===== src/rtl/led_blink_core.sv =====
// Per-channel LED blinker driven by a 1 ms enable pulse, with half-periods
// programmed and read back over a chip-select register port.
module led_blink_core #(
  parameter int unsigned NUM_LEDS = 4,
  parameter int unsigned CNT_W    = 16,
  parameter int unsigned ADDR_W   = 4
) (
  input  logic                clk,
  input  logic                reset,
  input  logic                tick_1ms,
  input  logic                cs,
  input  logic                write,
  input  logic                read,
  input  logic [ADDR_W-1:0]   addr,
  input  logic [CNT_W-1:0]    wr_data,
  output logic [CNT_W-1:0]    rd_data,
  output logic [NUM_LEDS-1:0] led
);

  logic [CNT_W-1:0] period_all [NUM_LEDS];
  logic [CNT_W-1:0] rd_next;

  for (genvar g = 0; g < NUM_LEDS; g++) begin : g_ch
    logic [CNT_W-1:0] period_q;
    logic [CNT_W-1:0] cnt_q;
    logic             led_q;
    logic             wr_hit;

    // Out-of-range addresses never match any channel, so those writes drop.
    assign wr_hit = cs && write && (addr == ADDR_W'(g));

    always_ff @(posedge clk) begin
      if (!reset) begin
        period_q <= '0;
        cnt_q    <= '0;
        led_q    <= 1'b0;
      end else if (wr_hit) begin
        period_q <= wr_data;
        cnt_q    <= '0;
        led_q    <= 1'b0;
      end else if (tick_1ms) begin
        if (period_q == '0) begin
          cnt_q <= '0;
          led_q <= 1'b0;
        end else if (cnt_q >= period_q - CNT_W'(1)) begin
          cnt_q <= '0;
          led_q <= ~led_q;
        end else begin
          cnt_q <= cnt_q + CNT_W'(1);
        end
      end
    end

    assign period_all[g] = period_q;
    assign led[g]        = led_q;
  end

  always_comb begin
    rd_next = '0;
    for (int unsigned i = 0; i < NUM_LEDS; i++) begin
      if (addr == ADDR_W'(i)) rd_next = period_all[i];
    end
  end

  always_ff @(posedge clk) begin
    if (!reset) begin
      rd_data <= '0;
    end else if (cs && read) begin
      rd_data <= rd_next;
    end
  end

endmodule


===== config.mk =====
export PLATFORM = asap7
export DESIGN_NAME = led_blink_core
export DESIGN_NICKNAME = d
export VERILOG_FILES = /design/src/rtl/led_blink_core.sv
export SDC_FILE = /design/constraint.sdc
export NUM_CORES = 1
export LEC_CHECK = 0
export BUFFER_PORTS_ARGS = -buffer_cell BUFx2_ASAP7_75t_R
export CAP_MARGIN = 25
export CORE_MARGIN = 2.5
export CORE_UTILIZATION = 40
export CORNER = TC
export DETAILED_ROUTE_END_ITERATION = 12
export RECOVER_POWER = 50
export SYNTH_ARGS = -nofsm -noshare
export SYNTH_HDL_FRONTEND = slang
export SYNTH_SLANG_ARGS = --single-unit

===== constraint.sdc =====
# times in ps, capacitances in fF
create_clock -name clk -period 535 [get_ports clk]
set_input_delay 53.5 -clock clk [delete_from_list [all_inputs] [get_ports clk]]
set_output_delay 53.5 -clock clk [all_outputs]
set_load 2 [all_outputs]

==> results.sh, run 1 <==
export IMPL_synth_avg_cell_area_um2=0.1275
export IMPL_finalWorstSetupSlack_ps=13.47
export IMPL_globalRoutem3Util_pct=12.73
export IMPL_stdcell_count=1324
export IMPL_setup_worst_path_end_class="register"
export IMPL_wl_um=3168
export IMPL_cp_arrival_ps=593
export IMPL_mappedNetlistNets=1151
export IMPL_grt_start_max_net_pins=45
export IMPL_clock_pin_slew_worst_setup_and_hold_paths_ps=16
export IMPL_die_area_um2=571.4
export IMPL_slew_violations=0
export IMPL_numPlacedInstances=1284
export IMPL_finalClockSkew_ps=5.038
export IMPL_worst_path_max_fanout=8
export IMPL_floorplan_core_area_um2=351.1
export IMPL_dpl_instance_area_um2=150.6
export IMPL_cts_max_level=4
export IMPL_outcome="finished clean"
export IMPL_yosys_top_cells_area="DFFHQNx1 30%, OA211x2 8.4%, NAND2x1 7.2%"
export IMPL_grt_overflow=0
export IMPL_fillerInstances=1759
export IMPL_nets=1203
export IMPL_globalplace_congestion=0.5643
export IMPL_setup_tns_ps=0
export IMPL_dpl_hpwl_um=2381
export IMPL_drive_above_1_share_pct=40.89
export IMPL_worst_slew_pin_transition_ps=156.3
export IMPL_final_area_um2=157.0
export IMPL_route_detailed_drc=0
export IMPL_grt_first_pass_wirelength_um=4784
export IMPL_preCtsSetupSlack_ps=-16.83
export IMPL_synth_top_cells_by_count="148 x DFFHQNx1, 117 x NAND2x1, 103 x OA211x2"
export IMPL_drt_pass1_iter_count=4
export IMPL_vias_per_cell=7.782
export IMPL_die_width_um=23.90
export IMPL_cts_buffers_inserted=17
export IMPL_route_antenna_remaining_nets=0
export IMPL_antennaDiodeCount=0
export IMPL_rows=69
export IMPL_required_ps=606
export IMPL_static_leakage_power_nw=161.5
export IMPL_maxCapViolations=0
export IMPL_synthesis_area_um2=142.9
export IMPL_cts_root_to_sink_buffers=2
export IMPL_post_synth_top_count_cell="DFFHQNx1"
export IMPL_floorplan_die_height_um=23.90
export IMPL_grt_total_usage_pct=6.546
export IMPL_yosysTopAreaCell="DFFHQNx1"
export IMPL_tritoncts="done"
export IMPL_initial_utilization_pct=40.71
export IMPL_post_drt_wl_per_cell_um=2.393
export IMPL_timing_final_setup_violations=0
export IMPL_synth_async_sr_flop_share_pct=0
export IMPL_irDropWorstVdd_mv=2.016
export IMPL_synthesis_yosys_warnings=1
export IMPL_number_of_top_level_pins=46
export IMPL_dr_total_vias=10300
export IMPL_synth_ff_type="DFFHQNx1"
export IMPL_synth_seq_area_share_pct=30.19
export IMPL_layout_min_cycle_time_ps=521.5
export IMPL_clock_latency_of_the_later_clocked_register_in_the_worst_skew_pair_ps=85
export IMPL_drt_initial_violations=275
export IMPL_cts_root_buffer_cell="BUFx4"
export IMPL_final_min_period_over_clock_period_pct=97.48
export IMPL_synthesized_netlist_cell_count=1121
export IMPL_postSynthRegisterBits=148
export IMPL_grt_pass1_vias=8984
export IMPL_grt_use_m4_pct=2.380
export IMPL_start_kind="register"
export IMPL_timing_max_slew_rel_slack_pct=51.17
export IMPL_hold_viol=0
export IMPL_buffer_ports_inserted=45
export IMPL_cellPowerDensity_mw_per_mm2=5070
export IMPL_timing_setup_critical_path_class="register to register"
export IMPL_cts_sinks=148
export IMPL_maxClockFrequency_ghz=1.917
export IMPL_gr_max_usage_layer="M2"
export IMPL_area_delta_synth_final_pct=9.854
export IMPL_rsz0062_at_grt="yes"
export IMPL_post_synth_num_cell_types=51
export IMPL_area_share_of_the_largest_cell_type_after_synthesis_pct=30.19
export IMPL_hold_class="input pin to register"
export IMPL_globalRoutem2Util_pct=15.40
final timing paths:
kind	from	end	cells after the start	slack [ps]
min	wr_data[0]	g_ch[2].period_q[0]	2	10
min reg2reg	g_ch[0].cnt_q[3]	g_ch[0].cnt_q[3]	2	71
max	g_ch[1].period_q[0]	g_ch[1].cnt_q[1]	14	13
max reg2reg	g_ch[1].period_q[0]	g_ch[1].cnt_q[1]	14	13
per-layer routing:
metal | up-vias | wire length, µm | share of wire, %
M7 | - | 0 | 0
M6 | 0 | 0 | 0
M5 | 0 | 57 | 1.8
M4 | 34 | 318 | 10
M3 | 454 | 1510 | 48
M2 | 5749 | 1282 | 40
M1 | 4067 | - | -
cells in the final DEF (no fill, tap or decap), drive strengths merged, types with 26 or more instances in the layout:
cell type and instances:
BUF 157, DFFHQN 148, NAND2 117, OA211 103, INV 101, AND3 72
OR3 60, XNOR2 58, AND2 48, AND4 45, OAI22 36, OAI21 33
XOR2 29, AO21 26
repair_timing:
| item | CTS | global route |
|---|---|---|
| gates cloned | 0 | 2 |
| setup endpoints to repair | 28 | 43 |
| hold buffers | 0 | 0 |
| pin swaps | 4 | 15 |
| gates resized for setup | 0 | 4 |
| setup buffers | 2 | 4 |
through the flow:
stage / total power, W / util, % / hold slack, ps
floorplan: 0.0004544 / - / 67.16
global placement: 0.0004735 / 42.89 / 70.58
detailed placement: 0.0004740 / 42.89 / 69.83
CTS: 0.0007973 / 44.50 / 6.505
global route: 0.0008164 / 44.72 / 3.418
finish: 0.0007962 / 44.72 / 9.851
where the power goes:
part / internal [W] / switching [W] / total, W
Combinational: 0.0000614 / 0.0000639 / 0.000125
Clock: 0.000196 / 0.000133 / 0.000329
Sequential: 0.000337 / 0.00000454 / 0.000341
Total: 0.000594 / 0.000202 / 0.000796
state kept, by name, summed over array words and instances (netlist names):
| signal | flops |
|---|---|
| g_ch.period_q | 64 |
| g_ch.led_q | 4 |
| rd_data | 16 |
| g_ch.cnt_q | 64 |
critical path, stage by stage (launching register included):
cell and delay [ps]:
DFFHQNx1 57, AND5x2 45, AND4x2 36, AND4x2 36
FAx1 40, BUFx3 29, OR3x1 17, AO21x1 16
AND4x1 35, AOI211x1 18, OA211x2 46, OR4x1 46
OAI21x1 23, BUFx6f 25, AND4x2 35
final cells by class:
| cell class | count | area (µm²) | area share, % |
|---|---|---|---|
| Clock buffer | 28 | 5.147 | 3.278 |
| Clock inverter | 4 | 0.3208 | 0.2043 |
| Inverter | 97 | 4.257 | 2.711 |
| Multi-Input combinational cell | 780 | 89.45 | 56.96 |
| Sequential cell | 148 | 43.16 | 27.48 |
| Tap cell | 138 | 4.024 | 2.563 |
| Timing Repair Buffer | 129 | 10.67 | 6.797 |
cells by family (layout without fill, tap and decap cells):
family,Yosys count,in the layout,synth area share [%]
DFF,148,148,30.19
adders and majority gates,7,7,0.8466
and+or+nand+nor,416,417,27.26
xor gates and xnor gates,87,87,9.782
buffers and inverters,194,258,8.333
AOI/OAI and AO/OA,269,269,23.58
(Power assumes the default switching activity.)
==> run 2: changes to the inputs <==
PLACE_DENSITY = 0.56   (was not set)
==> results.sh, run 2 (synthesis gave the netlist of run 1 again) <==
export IMPL_outcome="finished clean"
export IMPL_switchingPower_w=0.0002007
export IMPL_floorplan_core_area_um2=351.1
export IMPL_worst_path_max_fanout=8
export IMPL_nets=1204
export IMPL_preCtsSetupSlack_ps=-14.20
export IMPL_stdcell_count=1325
export IMPL_clock_latency_of_the_later_clocked_register_in_the_worst_skew_pair_ps=87
export IMPL_floorplan_die_height_um=23.90
export IMPL_critical_path_slowest_cell="DFFHQNx1"
export IMPL_slew_violations=0
export IMPL_dr_total_vias=10370
export IMPL_timing_max_slew_rel_slack_pct=44.74
export IMPL_fillerInstances=1787
export IMPL_vias_per_cell=7.826
export IMPL_cts_root_buffer_cell="BUFx4"
export IMPL_report_power_total_w=0.0007928
export IMPL_grt_first_pass_wirelength_um=4841
export IMPL_wl_um=3201
export IMPL_finalWorstSetupSlack_ps=13.80
export IMPL_routedLengthm2_um=1373
export IMPL_cts_max_level=4
export IMPL_cellPowerDensity_mw_per_mm2=5051
export IMPL_irDropWorstVdd_mv=1.995
export IMPL_setup_worst_path_end_class="register"
export IMPL_grt_pass1_vias=9266
export IMPL_grt_overflow=0
export IMPL_hold_class="input pin to register"
export IMPL_seq_area_um2=43.16
export IMPL_cp_arrival_ps=593
export IMPL_grt_total_usage_pct=6.673
export IMPL_cellInternalPower_w=0.0005920
export IMPL_m4WireLength_um=305
export IMPL_m3RoutedLength_um=1477
export IMPL_dpl_hpwl_um=2418
export IMPL_final_min_period_over_clock_period_pct=97.42
export IMPL_area_delta_synth_final_pct=9.812
export IMPL_share_seq_of_total_power_pct=43.1
export IMPL_area_occupied_by_multi_input_gates_um2=89.40
export IMPL_globalplace_congestion=0.5638
export IMPL_cts_root_to_sink_buffers=2
export IMPL_start_kind="register"
export IMPL_hold_viol=0
export IMPL_tritoncts="done"
export IMPL_final_cell_mix="148 x DFFHQNx1, 116 x NAND2x1, 103 x OA211x2, 96 x INVx1, 81 x BUFx3"
export IMPL_timing_final_setup_violations=0
export IMPL_post_drt_wl_per_cell_um=2.416
export IMPL_comb_power_share_pct=15.9
export IMPL_rows=69
export IMPL_buffer_ports_inserted=45
export IMPL_crit_family="simple AND/OR/NAND/NOR gates"
export IMPL_clock_pin_slew_worst_setup_and_hold_paths_ps=17
export IMPL_crit_chain="AND5x2 > AND4x2 > AND4x2 > FAx1 > BUFx3 > OR3x1 > AO21x1 > AND4x1 > AOI211x1 > OA211x2 > OR4x1 > OAI21x1 > BUFx6f > AND4x2"
export IMPL_maxClockFrequency_ghz=1.919
export IMPL_buffers_and_inverters_on_the_worst_path=2
export IMPL_top_regs="g_ch.cnt_q x64, g_ch.period_q x64, rd_data x16"
export IMPL_drt_initial_violations=205
export IMPL_fin_hold_ws_ps=7.911
export IMPL_layout_min_cycle_time_ps=521.2
export IMPL_route_antenna_remaining_nets=0
export IMPL_cts_sinks=148
export IMPL_mostFrequentLayoutCell="DFFHQNx1"
export IMPL_number_of_top_level_pins=46
export IMPL_finalClockSkew_ps=5.702
export IMPL_critical_path_max_stage_delay_ps=57
export IMPL_timing_setup_critical_path_class="register to register"
export IMPL_drt_pass1_iter_count=4
export IMPL_worst_slew_pin_transition_ps=176.8
export IMPL_cts_buffers_inserted=17
export IMPL_route_detailed_drc=0
export IMPL_cts_hold_buffers=0
export IMPL_maxCapViolations=0
export IMPL_critical_path_most_common_cell="AND4x2"
export IMPL_die_width_um=23.90
export IMPL_antennaDiodeCount=0
export IMPL_drive_above_1_share_pct=40.94
export IMPL_numPlacedInstances=1284
export IMPL_required_ps=607
export IMPL_clkPwrFrac_pct=41.0
export IMPL_rsz0062_at_grt="no"
export IMPL_static_leakage_power_nw=161.4
export IMPL_initial_utilization_pct=40.71
export IMPL_switching_share_pct=25.31
export IMPL_grt_start_max_net_pins=55
export IMPL_die_area_um2=571.4
run 2: cell types whose count changed in the layout (fill, tap and decap cells not counted), sizes merged:
| cell | change |
|---|---|
| INV | +1 |
run 2: power groups by stage:
stage,sequential [W],combinational [W],clock (W)
detailed placement,0.000352,0.000122,0
finish,0.000342,0.000126,0.000325
global route,0.000341,0.000132,0.000338
CTS,0.000342,0.000124,0.000329
floorplan,0.000352,0.000102,0
global placement,0.000352,0.000122,0
run 2: path summary, 6_finish.rpt:
path                  startpoint                   to  slack, ps  depth (start not counted)
max          g_ch[1].period_q[3]     g_ch[1].cnt_q[1]         14                         14
min                   wr_data[1]  g_ch[2].period_q[1]          8                          2
max reg2reg  g_ch[1].period_q[3]     g_ch[1].cnt_q[1]         14                         14
min reg2reg    g_ch[3].cnt_q[13]    g_ch[3].cnt_q[14]         68                          2
run 2: final cells by class:
class	count	area share, %
clock buffers	27	3.205
clock inverters	5	0.2322
inverters	97	2.712
multi-input cells	780	56.96
flip-flops and latches	148	27.49
well taps	138	2.564
repair buffers	130	6.836
run 2: through the flow:
stage	instance area [µm²]	TNS, ps	utilization [%]
final	157.0	0	44.71
after global routing	157.0	0	44.71
after CTS	156.3	0	44.50
after detailed placement	150.6	-289.3	42.89
after global placement	150.6	-105.4	42.89
after floorplan	144.5	-1315	-
run 2: worst register-to-register path, stage delays in order, from the launching register on:
cell and delay (ps):
DFFHQNx1 57, AND5x2 45, AND4x2 36, AND4x2 36, FAx1 41, BUFx3 29
OR3x1 17, AO21x1 16, AND4x1 34, AOI211x1 18, OA211x2 47, OR4x1 46
OAI21x1 23, BUFx6f 25, AND4x2 37
run 2: what timing repair did:
action | in CTS | in global routing
pin swaps | 4 | 9
cloned | 0 | 2
setup buffers | 3 | 4
endpoints found under the setup margin | 38 | 24
gates resized for setup | 0 | 4
hold endpoints to repair | 0 | 0
run 2: metal layers:
layer	GRT usage, %	share of wire, %
M6	0	0
M5	1.200	1.4
M2	15.47	43
M7	0	0
M3	12.70	46
M4	3.096	9.5
